$ cat config.mk
export PLATFORM = asap7
export DESIGN_NAME = dual_issue_scheduler
export DESIGN_NICKNAME = d
export VERILOG_FILES = /design/src/rtl/dual_issue_scheduler.sv
export SDC_FILE = /design/constraint.sdc
export NUM_CORES = 1
export LEC_CHECK = 0
export ABC_AREA = 1
export BUFFER_PORTS_ARGS = -buffer_cell BUFx2_ASAP7_75t_R
export CORE_ASPECT_RATIO = 0.6
export CORE_MARGIN = 1.2
export CORE_UTILIZATION = 50
export CORNER = BC
export CTS_CLUSTER_SIZE = 8
export DETAILED_ROUTE_END_ITERATION = 8
export PLACE_DENSITY_LB_ADDON = 0.15
export SLEW_MARGIN = 20
export SYNTH_ARGS = -nofsm -noshare
export SYNTH_HDL_FRONTEND = slang
export SYNTH_SLANG_ARGS = --single-unit
$ cat constraint.sdc
# times in ps, capacitances in fF
create_clock -name clk -period 307 [get_ports clk]
set_input_delay 61.4 -clock clk [delete_from_list [all_inputs] [get_ports clk]]
set_output_delay 61.4 -clock clk [all_outputs]
set_load 5 [all_outputs]
$ cat src/rtl/dual_issue_scheduler.sv
// In-order dual-issue scheduler between the decode FIFO and two execute lanes.
// Checks up to two head packets against a register scoreboard and each other,
// then issues 0, 1 or 2 of them in program order.
// Optional build macro: SCHED_WB_BYPASS_EN forwards same-cycle writeback
// clears into the hazard check, removing one bubble after a writeback.
module dual_issue_scheduler #(
    parameter int PKT_W = 25,
    parameter int NREG  = 32,
    parameter int CNT_W = 16
) (
    input  logic             clk,
    input  logic             rst_n,
    input  logic             in_valid_1,
    input  logic [PKT_W-1:0] in_pkt_1,
    input  logic             in_valid_2,
    input  logic [PKT_W-1:0] in_pkt_2,
    output logic [1:0]       pop_cnt,
    input  logic             ex_ready,
    output logic             issue_valid_1,
    output logic [PKT_W-1:0] issue_pkt_1,
    output logic             issue_valid_2,
    output logic [PKT_W-1:0] issue_pkt_2,
    input  logic             wb_en_1,
    input  logic [4:0]       wb_rd_1,
    input  logic             wb_en_2,
    input  logic [4:0]       wb_rd_2,
    output logic             stall,
    output logic [CNT_W-1:0] stall_cycles
);

    localparam logic [NREG-1:0] ONE_HOT0 = {{(NREG-1){1'b0}}, 1'b1};

    // Packet field decode helpers
    function automatic logic [4:0] f_rs(input logic [PKT_W-1:0] p);
        return p[24:20];
    endfunction

    function automatic logic [4:0] f_rt(input logic [PKT_W-1:0] p);
        return p[19:15];
    endfunction

    function automatic logic [4:0] f_rd(input logic [PKT_W-1:0] p);
        return p[14:10];
    endfunction

    // rt is a source for immediate-ALU, branch and store packets
    function automatic logic f_reads_rt(input logic [PKT_W-1:0] p);
        return p[3] | p[2] | p[1];
    endfunction

    function automatic logic f_writes(input logic [PKT_W-1:0] p);
        return p[5] & (p[14:10] != 5'd0);
    endfunction

    function automatic logic f_memop(input logic [PKT_W-1:0] p);
        return p[4] | p[1];
    endfunction

    // Scoreboard hazard against a busy vector (x0 bit is always masked off)
    function automatic logic f_sb_hazard(input logic [PKT_W-1:0] p,
                                         input logic [NREG-1:0] busy);
        return busy[f_rs(p)] | (f_reads_rt(p) & busy[f_rt(p)]) |
               (f_writes(p) & busy[f_rd(p)]);
    endfunction

    logic [NREG-1:0]  busy_q, busy_d;
    logic [NREG-1:0]  wb_clr_s, busy_set_s, busy_chk_s;
    logic             issue1_s, issue2_s;
    logic             intra_s;
    logic             issue_valid_1_q, issue_valid_1_d;
    logic             issue_valid_2_q, issue_valid_2_d;
    logic [PKT_W-1:0] issue_pkt_1_q, issue_pkt_1_d;
    logic [PKT_W-1:0] issue_pkt_2_q, issue_pkt_2_d;
    logic [CNT_W-1:0] stall_cycles_q, stall_cycles_d;

    // Writeback clear mask and the busy view used by the hazard check
    always_comb begin
        wb_clr_s = (wb_en_1 ? (ONE_HOT0 << wb_rd_1) : {NREG{1'b0}}) |
                   (wb_en_2 ? (ONE_HOT0 << wb_rd_2) : {NREG{1'b0}});
`ifdef SCHED_WB_BYPASS_EN
        busy_chk_s = busy_q & ~wb_clr_s & ~ONE_HOT0;
`else
        busy_chk_s = busy_q & ~ONE_HOT0;
`endif
    end

    // Issue decision for both slots; slot 2 only ever follows slot 1
    always_comb begin
        issue1_s = rst_n & in_valid_1 & ex_ready &
                   ~f_sb_hazard(in_pkt_1, busy_chk_s);
        intra_s  = f_writes(in_pkt_1) &
                   ((f_rs(in_pkt_2) == f_rd(in_pkt_1)) |
                    (f_reads_rt(in_pkt_2) & (f_rt(in_pkt_2) == f_rd(in_pkt_1))) |
                    (f_writes(in_pkt_2) & (f_rd(in_pkt_2) == f_rd(in_pkt_1))));
        issue2_s = issue1_s & in_valid_2 &
                   ~f_sb_hazard(in_pkt_2, busy_chk_s) & ~intra_s &
                   ~(f_memop(in_pkt_1) & f_memop(in_pkt_2)) &
                   ~in_pkt_1[2];
    end

    // Next state for scoreboard, issue registers and stall counter
    always_comb begin
        busy_set_s = ((issue1_s & f_writes(in_pkt_1)) ? (ONE_HOT0 << f_rd(in_pkt_1)) : {NREG{1'b0}}) |
                     ((issue2_s & f_writes(in_pkt_2)) ? (ONE_HOT0 << f_rd(in_pkt_2)) : {NREG{1'b0}});
        busy_d     = ((busy_q & ~wb_clr_s) | busy_set_s) & ~ONE_HOT0;

        issue_valid_1_d = ex_ready ? issue1_s : issue_valid_1_q;
        issue_valid_2_d = ex_ready ? issue2_s : issue_valid_2_q;
        issue_pkt_1_d   = (ex_ready & issue1_s) ? in_pkt_1 : issue_pkt_1_q;
        issue_pkt_2_d   = (ex_ready & issue2_s) ? in_pkt_2 : issue_pkt_2_q;

        stall_cycles_d  = (stall && (stall_cycles_q != {CNT_W{1'b1}})) ?
                          (stall_cycles_q + {{(CNT_W-1){1'b0}}, 1'b1}) : stall_cycles_q;
    end

    // State registers with synchronous active-low reset
    always_ff @(posedge clk) begin
        if (!rst_n) begin
            busy_q          <= {NREG{1'b0}};
            issue_valid_1_q <= 1'b0;
            issue_valid_2_q <= 1'b0;
            issue_pkt_1_q   <= {PKT_W{1'b0}};
            issue_pkt_2_q   <= {PKT_W{1'b0}};
            stall_cycles_q  <= {CNT_W{1'b0}};
        end else begin
            busy_q          <= busy_d;
            issue_valid_1_q <= issue_valid_1_d;
            issue_valid_2_q <= issue_valid_2_d;
            issue_pkt_1_q   <= issue_pkt_1_d;
            issue_pkt_2_q   <= issue_pkt_2_d;
            stall_cycles_q  <= stall_cycles_d;
        end
    end

    assign pop_cnt       = {1'b0, issue1_s} + {1'b0, issue2_s};
    assign stall         = in_valid_1 & ~issue1_s;
    assign issue_valid_1 = issue_valid_1_q;
    assign issue_valid_2 = issue_valid_2_q;
    assign issue_pkt_1   = issue_pkt_1_q;
    assign issue_pkt_2   = issue_pkt_2_q;
    assign stall_cycles  = stall_cycles_q;

endmodule

==> summary by stage, run 1 <==
STA
Setup slack on the critical path of the routed design comes to -23.84 ps. The final hold violation count is 0. Setup repair after global routing could not meet its margin everywhere. The maximum frequency from static timing analysis is 3.023 GHz. Setup violations remaining at the end of the flow were counted as 3.

The total count of max-transition violations in the final report was 0. The headroom to the max-slew limit is 0.7203. Clock skew on the completed layout was measured at 4.640 ps. The measured slew at the worst slew-check pin is 89.51 ps. The clock period minus final worst setup slack is 330.8 ps.

The final clock period utilization by the worst path is 1.078. Hold timing on the final database bottoms out at a slack of 17.95 ps. Adding up every negative setup slack in the final design gives -62.05 ps.

Critical path
The kind of cell with the highest combined delay along the critical path is simple AND/OR/NAND/NOR gates. The worst setup path is launched from a flop. The minimum setup slack among reg-to-reg paths is 24 ps.

The number of buffers and inverters on the critical path is 3. The endpoint kind of the worst setup timing path is a primary output. The critical path goes through INVx2 -> NAND2x1 -> AO21x1 -> AOI21x1 -> NAND2x1 -> NAND2x1 -> AOI21x1 -> NAND3x2 -> INVx2 -> AND2x4 -> BUFx6f. At the worst endpoint, the arrival time is 269 ps. The most numerous cell on the critical path is NAND2x1. The worst path required time is 246 ps. The classification of the worst setup path is reg2out. Among all stages on the critical path, the largest delay is contributed by DFFHQNx1. The largest incremental delay on the critical path is 58 ps. Of all nets on the critical path, the largest fanout is 4.

Logic synthesis
Sorting the synthesized cells by area gives the leading types as DFFHQNx1, AOI21x1, NAND2x1. The prevailing post-synth register cell is DFFHQNx1. The flop and latch count out of synthesis is 99. The gate count of the mapped netlist is 1196.

The share of synthesized area in the top cell type comes to 0.2169. The synthesized area divided by synthesized cell count is 0.1113 sq um. The number of nets in the synthesized netlist is 1263.

Ranked by instance count, the synthesized netlist is headed by AOI21x1, INVx1, NAND2x1. The share of the Yosys chip area taken by registers is 0.2169. The library cell occupying the most area in the post-synthesis netlist is DFFHQNx1. The number of warning messages in the yosys log is 1.

AOI21x1 is the most common cell in the netlist. For this run, asynchronously set or reset flops after synthesis account for 0. The count of different cell masters after synthesis is 32.

The netlist area before placement is 133.1 sq um.

CTS
Clock-pin slew was measured on the worst setup and hold paths at 26 ps. In this run the deepest clock path goes through 2 buffers. TritonCTS built the clock tree. TritonCTS created 9 clock buffers. Clock tree synthesis selected as its root buffer the cell BUFx4.

The total number of H-tree levels is 3. At the later pin of the worst-skew pair, clock insertion delay measures 55 ps. The clock sink count is 99.

Floorplan
The total area inside the core boundary comes to 260.9 sq um. During I/O placement, the number of pins put on the boundary was 138. The initial utilization of the core area, before any placement, comes to 0.5102.

The die outline height is 15.04 microns. The die boundary width is 23.46 microns. The die footprint is 352.8 sq um. In this run the core area contains 46 standard-cell rows.

Final layout
Counting the fill cells in the layout gives 1486. The utilization after layout is 0.5875. The synthesis-to-layout area growth is 15.16%. Of the cells placed in the final design, the portion with a size suffix greater than 1 is 0.3069.

The multi-input combinational cells in the finished layout cover a total of 90.41 sq um. The register area is 29.07 sq um. The antenna diode count is 0. The design area is 153.3 sq um. The count of nets after finishing is 1434.

Routing
The detailed-router iteration count before antenna repair is 4. The sum of routed wire length over all layers is 3.964 mm. The detailed router placed 11.63k vias in this run. The number of DRC markers after the initial detailed-route iteration is 240.

The detail-routed net length per standard cell is 2.708 microns. The wire length on M2 is 1.565 mm. The M3 routed wirelength is 1.611 mm. The via density per instance is 7.946.

The DRC violation count after routing is 0. In this run the remaining antenna-violating nets after routing total 0. The routed length on M4 is 655 microns.

Pwr
The leakage power figure is 0.1016 uW. Dividing total power by cell area gives a power density of 7292 mW/mm^2. The worst-case vdd ir drop is 4.141 mV. The final total power is 1118 uW.

GRT
The largest net degree at the start of global routing is 26. The total routing usage reported by global routing is 0.1330. The global-route congestion overflow total is 0. The first global-routing pass estimated 5.813 mm of wire. The number of global-route vias before repair is 10.03k.

Placement
In this run the cell area measured after placement is 149.3 sq um. The wire-length estimate of the detail-placed layout is 3.135 mm. The number of buffers inserted by port buffering is 137.

The routability congestion estimate is 0.6391.

Flow run
The max-cap check violation count is 0.

Status
The final reports fail on setup timing. The run finished, with violations left.

Min path
The type of the worst min-delay path is in2reg.
-- through the flow --
stage,worst slack [ps],std cells
2_1_floorplan,-4.269,1196
3_3_place_gp,-2.645,1436
3_5_place_dp,-5.998,1436
4_1_cts,-22.84,1457
5_1_grt,-28.04,1464
6_report,-23.84,1464
-- power breakdown --
| part | switching [uW] | internal (uW) | total [uW] | leakage [uW] |
|---|---|---|---|---|
| registers | 5.00 | 492 | 497 | 0.0170 |
| logic | 198 | 122 | 320 | 0.0833 |
| clock network | 203 | 97.4 | 300 | 0.00134 |
-- worst register-to-register path, delay by kind of cell (launching register included) --
kind / cells / stage delay, ps
flops: 1 / 58
buf+inv: 3 / 80
compound gates: 4 / 52
simple gates: 6 / 82
-- layer usage --
metal / global-route usage / part of all wire
M2: 0.3317 / 0.39
M4: 0.07685 / 0.17
M7: 0 / 0
M5: 0.02696 / 0.032
M3: 0.2187 / 0.41
M6: 0 / 0.0020
-- final timing paths --
path | start | to | depth (start not counted)
worst max register to register | busy_q[12]$_SDFF_PN0_ | issue_pkt_2[3]$_SDFFE_PN0P_ | 13
worst max-delay path | busy_q[12]$_SDFF_PN0_ | pop_cnt[0] | 11
worst min register to register | issue_pkt_1[5]$_SDFFE_PN0P_ | issue_pkt_1[5]$_SDFFE_PN0P_ | 1
worst min-delay path | in_pkt_1[8] | issue_pkt_1[8]$_SDFFE_PN0P_ | 3
-- timing repair --
action / in CTS / in global routing
resized for setup: 32 / 12
pin swaps: 5 / 10
hold buffers: 0 / 0
endpoints found under the setup margin: 3 / 3
setup buffers: 5 / 7
-- layout make-up --
cell class | instances | share of cell area
clock inverters | 6 | 0.005802
clock buffers | 10 | 0.006754
well taps | 92 | 0.01750
multi-input cells | 851 | 0.5898
repair buffers | 246 | 0.1398
flip-flops and latches | 99 | 0.1897
inverters | 160 | 0.05060
-- placed cells by master (no fill, tap or decap), types with 3 or more instances in the layout --
cell	instances
NOR2x1	97
AOI22x1	9
BUFx3	80
OR5x1	32
OAI21x1	61
INVx3	4
INVx2	24
NOR2x2	5
XOR2x2	22
BUFx6f	32
OAI22x1	7
AOI211x1	5
DFFHQNx2	14
AO21x1	79
XNOR2x2	6
INVx4	3
BUFx2	134
INVx1	127
NOR3x1	5
OR4x1	25
AND2x2	32
NAND2x2	4
AOI21x1	166
OA211x2	4
NAND3x1	36
NAND2x1	122
INVx5	4
AND3x1	89
OA21x2	36
AND4x1	3
BUFx4	9
DFFHQNx1	85
-- state kept, by name (all words and copies together), names as in the netlist --
name	cells
busy_q	31
issue_pkt_1	25
issue_pkt_2	25
stall_cycles	16
issue_valid_1	1
issue_valid_2	1
-- cells by family (layout without fill, tap and decap cells) --
family	count (synthesis)	count (layout)	synth area share
AND/OR/NAND/NOR	455	455	0.3349
XOR/XNOR	28	28	0.03374
flip-flops	99	99	0.2169
buffers and inverters	246	422	0.1069
AO/OA/AOI/OAI	368	368	0.3076
Power figures use the tool's default switching activity.
==> inputs of run 2 (changes only) <==
--- a/config.mk
+++ b/config.mk
@@ -7,9 +7,11 @@
 export LEC_CHECK = 0
 export ABC_AREA = 1
 export BUFFER_PORTS_ARGS = -buffer_cell BUFx2_ASAP7_75t_R
+export CELL_PAD_IN_SITES_DETAIL_PLACEMENT = 0
+export CELL_PAD_IN_SITES_GLOBAL_PLACEMENT = 2
 export CORE_ASPECT_RATIO = 0.6
 export CORE_MARGIN = 1.2
-export CORE_UTILIZATION = 50
+export CORE_UTILIZATION = 33
 export CORNER = BC
 export CTS_CLUSTER_SIZE = 8
 export DETAILED_ROUTE_END_ITERATION = 8
==> run 2 against run 1 <==
- the run still ends with setup timing unresolved
- critical path type is now in2out
- utilization shrank 19 points
- largest power group unchanged
- die area grew 44%
- clock-buffer cell count grew 1
- sequential power is essentially flat
- fmax grew 5.3%
- final cell count grew 5.5%
- clock skew shrank 0.46 ps
- setup slack gained 17 ps
- clock power grew 37%
- largest cell class unchanged
- highest routed layer is now M5
- combinational power grew 2%
==> summary by stage, run 2 (synthesized netlist as in run 1, its figures left out) <==
Status
Run status: finished, violations left (unchanged). Violations in the final reports: setup timing (unchanged).

Final layout
The antenna diode count is 0 (unchanged). The share of post-route cells with drive strength above 1 is 0.3203 (was 0.3069). The count of filler cells inserted in the layout is 2165 (was 1486).

The synthesis-to-layout area growth is 18.94% (was 15.16%). The multi-input logic area came to 90.35 sq um (was 90.41 sq um). Most frequent cells in the layout: AOI21x1, BUFx2, INVx1, NAND2x1, BUFx3 (was AOI21x1, BUFx2, INVx1, NAND2x1, NOR2x1). The most common cell after layout, fill and taps aside is AOI21x1 (unchanged). The number of flip-flops under the largest register name was 31 (unchanged).

The count of nets after finishing is 1464 (was 1434). The largest register by flop count is busy_q (unchanged). The register area came to 29.01 sq um (was 29.07 sq um).

The utilization after layout came to 0.3977 (was 0.5875).

Routing
The M3 routed wirelength is 1.838 mm (was 1.611 mm). The number of DRC markers after the initial detailed-route iteration is 226 (was 240). The routed length on M4 is 573 microns (was 655 microns).

The detail-routed net length per standard cell is 2.982 microns (was 2.708 microns). The remaining number of nets flagged by the antenna check after routing is 0 (unchanged). The via count is 11.77k (was 11.63k).

The detailed-router iteration count before antenna repair is 4 (unchanged). The sum of routed wire length over all layers came to 4.607 mm (was 3.964 mm). The wire length on M2 was 2.065 mm (was 1.565 mm). The via density per instance is 7.619 (was 7.946). The DRC violation count after routing is 0 (unchanged).

STA
The measured slew at the worst slew-check pin is 137.4 ps (was 89.51 ps). The final hold violation count is 0 (unchanged). The clock skew after layout is 4.184 ps (was 4.640 ps). The headroom to the max-slew limit is 0.5706 (was 0.7203).

Setup repair after global routing missed its margin: true (unchanged). The clock period minus final worst setup slack is 314.1 ps (was 330.8 ps). The total negative slack is -10.02 ps (was -62.05 ps). The final clock period utilization by the worst path was 1.023 (was 1.078).

The maximum frequency from static timing analysis is 3.183 GHz (was 3.023 GHz). The setup slack of the critical path after layout is -7.140 ps (was -23.84 ps). The final number of setup-violating endpoints is 2 (was 3).

The smallest hold slack is 28.26 ps (was 17.95 ps). The total count of max-transition violations in the final report is 0 (unchanged).

Critical path
The beginning of the worst register-to-register path is busy_q[30]$_SDFF_PN0_ (was busy_q[12]$_SDFF_PN0_). The critical-path maximum fanout was 17 (was 4). The minimum setup slack among reg-to-reg paths is 17 ps (was 24 ps). The classification of the worst setup path is in2out (was reg2out). The arrival time reported for the critical path endpoint is 253 ps (was 269 ps).

The depth of the worst register-to-register path is 14 (was 13). The worst path required time is 246 ps (about the same). The end of the worst register-to-register path is issue_pkt_2[1]$_SDFFE_PN0P_ (was issue_pkt_2[3]$_SDFFE_PN0P_). The endpoint kind of the worst setup timing path is a primary output (unchanged).

The category of the worst setup path launch point was an input pin (was flop).

CTS
The post-cts hold buffer count was 0 (unchanged). The clock root buffer is BUFx8 (was BUFx4). The number of clock buffers inserted by TritonCTS is 9 (unchanged). The post-CTS clock slew at the launch and capture registers of the worst setup and hold paths is 17 ps (was 26 ps). The clock sink count is 99 (unchanged). The later-pin clock latency in the skew report is 46 ps (was 55 ps). The clock tree from TritonCTS is done (unchanged). The total number of H-tree levels is 3 (unchanged). The buffer levels on the longest clock path is 2 (unchanged).

Floorplan
The total core area is 398.1 sq um (was 260.9 sq um). The die outline height is 17.96 microns (was 15.04 microns). The die boundary width is 28.33 microns (was 23.46 microns).

The die footprint is 508.6 sq um (was 352.8 sq um). The effective utilization at floorplan was 0.3344 (was 0.5102). The top-level port count came to 138 (unchanged). The number of rows created at floorplan came to 57 (was 46).

Pwr
The leakage power figure was 0.1056 uW (was 0.1016 uW). The total power divided by cell area was 7809 mW/mm^2 (was 7292 mW/mm^2). The worst-case vdd ir drop was 2.807 mV (was 4.141 mV).

Placement
The routability congestion estimate came to 0.6140 (was 0.6391). The number of buffers inserted by port buffering came to 137 (unchanged). The HPWL after detailed placement is 3.651 mm (was 3.135 mm).

Min path
The terminating pin of the worst hold path is issue_pkt_1[6]$_SDFFE_PN0P_ (was issue_pkt_1[8]$_SDFFE_PN0P_). The number of cells on the worst hold path was 3 (unchanged). The type of the worst min-delay path was in2reg (unchanged). The hold path startpoint is in_pkt_1[6] (was in_pkt_1[8]).

GRT
The largest net degree at the start of global routing is 35 (was 26). The first-pass GRT wire length was 6.581 mm (was 5.813 mm). The total routing usage reported by global routing is 0.1083 (was 0.1330).

The global-route congestion overflow total is 0 (unchanged). The number of global-route vias before repair is 10.26k (was 10.03k).

Flow run
The max-cap check violation count came to 0 (unchanged).
-- run 2: stage by stage --
step / area [sq um] / power (uW) / std cells / setup WS (ps)
detailed placement: 152.4 / 841.8 / 1506 / -14.52
finish: 158.3 / 1236 / 1545 / -7.140
CTS: 158.2 / 1242 / 1544 / -6.438
global placement: 152.4 / 842.3 / 1506 / -15.34
global route: 158.3 / 1269 / 1545 / -16.38
floorplan: 134.5 / 762.4 / 1196 / -4.269
-- run 2: what timing repair did --
item / 4_1_cts / 5_1_grt
pin swaps: 20 / 4
gates resized for setup: 43 / 2
setup endpoints to repair: 3 / 3
setup buffers: 22 / 1
-- run 2: worst max-delay path by stage --
stage	startpoint	end	slack, ps
after floorplan	in_pkt_1[20]	pop_cnt[1]	-4
after global placement	in_pkt_1[20]	pop_cnt[0]	-15
after detailed placement	in_pkt_1[20]	pop_cnt[0]	-15
after CTS	busy_q[11]$_SDFF_PN0_	pop_cnt[0]	-6
after global routing	busy_q[11]$_SDFF_PN0_	pop_cnt[0]	-16
final	in_pkt_1[20]	pop_cnt[0]	-7
-- run 2: layer usage --
layer,track usage,up-vias,part of all wire
M1,-,4426,-
M2,0.2811,6416,0.45
M3,0.1779,778,0.40
M4,0.05612,151,0.12
M5,0.01874,0,0.028
M6,0,0,0
M7,0,-,0
-- run 2: layout make-up --
cell class              count  area share
multi-input cells         851      0.5707
inverters                 160     0.04982
clock inverters             5    0.005157
well taps                 143     0.02634
repair buffers            276      0.1512
clock buffers              11     0.01345
flip-flops and latches     99      0.1833
-- run 2: power breakdown --
group	leakage [uW]	internal (uW)	switching, uW
sequential	0.0168	494	4.93
clock	0.00242	200	210
combinational	0.0864	126	201
-- run 2: critical path: stages --
cell and delay, ps:
BUFx2 22, INVx8 15, OA21x2 22, OAI21x1 8, NAND2x1 13, AOI21x1 10
NAND2x1 12, AOI21x1 15, NAND3x2 22, INVx2 9, AND2x4 16, BUFx6f 14
==> inputs of run 3 (changes only) <==
--- a/config.mk
+++ b/config.mk
@@ -11,7 +11,7 @@
 export CELL_PAD_IN_SITES_GLOBAL_PLACEMENT = 2
 export CORE_ASPECT_RATIO = 0.6
 export CORE_MARGIN = 1.2
-export CORE_UTILIZATION = 33
+export CORE_UTILIZATION = 37
 export CORNER = BC
 export CTS_CLUSTER_SIZE = 8
 export DETAILED_ROUTE_END_ITERATION = 8
==> constraint.sdc (replaced) <==
# times in ps, capacitances in fF
create_clock -name clk -period 320 [get_ports clk]
set_input_delay 64 -clock clk [delete_from_list [all_inputs] [get_ports clk]]
set_output_delay 64 -clock clk [all_outputs]
set_load 5 [all_outputs]
==> run 3 against run 2 <==
- clock-buffer cell count down 1
- routed wire length down 2.1%
- sequential share of layout area up 0.28 points
- final cell count down 3.1%
- highest routed layer is now M6
- register-to-register slack better by 17 ps
- largest power group unchanged
- the run now ends clean
- setup slack better by 8.5 ps
- non-clock buffer count down 11
- hold slack better by 2.7 ps
- utilization up 4.9 points
- via count down 0.48%
- cell area down 1.4%
- combinational power down 5%
==> summary by stage, run 3 (synthesized netlist as in run 1, its figures left out) <==
Final layout
The most common cell after layout, fill and taps aside is AOI21x1 (unchanged). Most frequent cells in the layout: AOI21x1, BUFx2, INVx1, NAND2x1, BUFx3 (unchanged). The final cell count without fillers came to 1497 (was 1545).

The antenna diode count was 0 (unchanged). The count of filler cells inserted in the layout came to 1940 (was 2165). The synthesis-to-layout area growth is 17.31% (was 18.94%). The largest register by flop count is busy_q (unchanged). The number of flip-flops under the largest register name came to 31 (unchanged). The share of post-route cells with drive strength above 1 came to 0.3113 (was 0.3203). The utilization after layout is 0.4470 (was 0.3977).

The count of nets after finishing is 1453 (was 1464). The design area is 156.1 sq um (was 158.3 sq um).

Placement
The routability congestion estimate is 0.6301 (was 0.6140). The HPWL after detailed placement is 3.559 mm (was 3.651 mm). The worst setup timing slack at the placement stage came to -14.34 ps (was -14.52 ps).

The placed instance area came to 149.9 sq um (was 152.4 sq um). The number of buffers inserted by port buffering is 137 (unchanged). The placed instance count is 1457 (was 1506).

Routing
The wire length on M2 was 1.984 mm (was 2.065 mm). The routed length on M4 came to 634 microns (was 573 microns). The via density per instance is 7.825 (was 7.619). The number of DRC markers after the initial detailed-route iteration was 285 (was 226). The DRC violation count after routing was 0 (unchanged).

The detailed-router iteration count before antenna repair is 6 (was 4). The remaining number of nets flagged by the antenna check after routing was 0 (unchanged). The detail-routed net length per standard cell is 3.013 microns (was 2.982 microns). The M3 routed wirelength was 1.761 mm (was 1.838 mm).

The sum of routed wire length over all layers is 4.511 mm (was 4.607 mm). The via count is 11.71k (was 11.77k).

Floorplan
The total core area is 349.3 sq um (was 398.1 sq um). The top-level port count is 138 (unchanged). The effective utilization at floorplan is 0.3811 (was 0.3344). The die footprint was 459.5 sq um (was 508.6 sq um). The die boundary width is 26.89 microns (was 28.33 microns). The number of rows created at floorplan was 53 (was 57). The die outline height came to 17.09 microns (was 17.96 microns).

GRT
The global-route congestion overflow total was 0 (unchanged). The number of global-route vias before repair is 10.31k (was 10.26k). The first-pass GRT wire length is 6.454 mm (was 6.581 mm). The largest net degree at the start of global routing is 41 (was 35). The total routing usage reported by global routing is 0.1179 (was 0.1083).

CTS
The post-cts hold buffer count is 0 (unchanged). The later-pin clock latency in the skew report is 46 ps (about the same). The clock tree from TritonCTS is done (unchanged). The post-CTS clock slew at the launch and capture registers of the worst setup and hold paths is 20 ps (was 17 ps). The buffer levels on the longest clock path was 2 (unchanged).

The total number of H-tree levels was 3 (unchanged). The number of clock buffers inserted by TritonCTS is 9 (unchanged). The clock root buffer is BUFx8 (unchanged). The clock sink count was 99 (unchanged).

Flow run
The max-cap check violation count is 0 (unchanged).

Pwr
The leakage power figure is 0.1046 uW (was 0.1056 uW). The worst-case vdd ir drop is 2.773 mV (was 2.807 mV). The total power divided by cell area came to 7477 mW/mm^2 (was 7809 mW/mm^2).

STA
The clock skew after layout is 4.045 ps (was 4.184 ps). Setup repair after global routing missed its margin: true (unchanged). The measured slew at the worst slew-check pin is 135.3 ps (was 137.4 ps). The maximum frequency from static timing analysis is 3.138 GHz. The final number of setup-violating endpoints is 0 (was 2). The headroom to the max-slew limit is 0.5771 (was 0.5706).

After layout, the minimum clock period comes to 318.6 ps. Dividing the final minimum period by the clock period gives 0.9957. The setup slack of the critical path after layout is 1.363 ps (was -7.140 ps). The final hold violation count came to 0 (unchanged). The total count of max-transition violations in the final report is 0 (unchanged).

Critical path
The endpoint kind of the worst setup timing path is a primary output (unchanged). The arrival time reported for the critical path endpoint is 255 ps (was 253 ps). The critical-path maximum fanout is 6 (was 17). The beginning of the worst register-to-register path is busy_q[17]$_SDFF_PN0_ (was busy_q[30]$_SDFF_PN0_). The category of the worst setup path launch point was a flop (was input pin). The end of the worst register-to-register path is issue_pkt_2[1]$_SDFFE_PN0P_ (unchanged). The classification of the worst setup path is reg2out (was in2out). The worst path required time is 256 ps (was 246 ps).

The minimum setup slack among reg-to-reg paths is 34 ps (was 17 ps). The depth of the worst register-to-register path came to 14 (unchanged).

Min path
The hold path startpoint was in_pkt_2[8] (was in_pkt_1[6]). The number of cells on the worst hold path was 3 (unchanged). The type of the worst min-delay path is in2reg (unchanged). The terminating pin of the worst hold path is issue_pkt_2[8]$_SDFFE_PN0P_ (was issue_pkt_1[6]$_SDFFE_PN0P_).

Status
Run status: finished, final reports clean (was finished, violations left).
run 3: cell types whose count changed in the layout (fill, tap and decap cells not counted), moves of 3 or more:
cell,previous run,this run
INVx1,125,131
BUFx3,112,98
DFFHQNx1,89,86
NAND2x1,122,125
DFFHQNx2,10,13
NAND2x2,4,1
run 3: final cells by class:
cell class	count	area, sq um	share of cell area
clock buffer	10	1.808	0.01158
clock inverter	6	1.181	0.007564
inverter	160	7.625	0.04884
multi-input combinational	851	90.29	0.5783
sequential	99	29.06	0.1861
tap	106	3.091	0.01980
timing repair buffer	265	23.08	0.1478
run 3: worst max path at each step:
stage | start | end | cells past startpoint
final | busy_q[17]$_SDFF_PN0_ | pop_cnt[1] | 10
after detailed placement | in_pkt_1[20] | pop_cnt[0] | 13
after global routing | busy_q[11]$_SDFF_PN0_ | pop_cnt[1] | 11
after floorplan | in_pkt_1[20] | pop_cnt[1] | 13
after global placement | in_pkt_1[20] | pop_cnt[0] | 13
after CTS | busy_q[5]$_SDFF_PN0_ | pop_cnt[1] | 12
run 3: metal layers:
metal | up-vias | share of wire | global-route usage
M1 | 4404 | - | -
M2 | 6305 | 0.44 | 0.3013
M3 | 865 | 0.39 | 0.1942
M4 | 138 | 0.14 | 0.06134
M5 | 2 | 0.029 | 0.02034
M6 | 0 | 0.00022 | 0
M7 | - | 0 | 0
run 3: worst max-delay path, stage by stage, from the launching register on:
cell	delay (ps)
DFFHQNx2	62
INVx1	24
OAI21x1	11
AOI21x1	10
NAND2x1	8
NAND2x1	12
AOI21x1	15
NAND3x2	21
BUFx6f	17
NOR2x2	9
BUFx6f	16
run 3: stage by stage:
step	setup TNS (ps)	hold slack [ps]	power [uW]
2_1_floorplan	-4.132	35.16	726.4
3_3_place_gp	-15.95	35.94	803.2
3_5_place_dp	-14.34	36.35	803.4
4_1_cts	-0.4190	28.01	1170
5_1_grt	-15.74	29.09	1196
6_report	0	31.00	1167
run 3: report_power, final:
| group | switching (uW) | total [uW] | leakage [uW] | internal (uW) |
|---|---|---|---|---|
| logic | 192 | 311 | 0.0854 | 119 |
| registers | 4.82 | 479 | 0.0169 | 474 |
| clock network | 209 | 378 | 0.00225 | 169 |
run 3: what timing repair did:
action	4_1_cts	5_1_grt
resized for setup	43	3
pin swaps	10	5
setup buffers	19	5
setup endpoints to repair	3	2
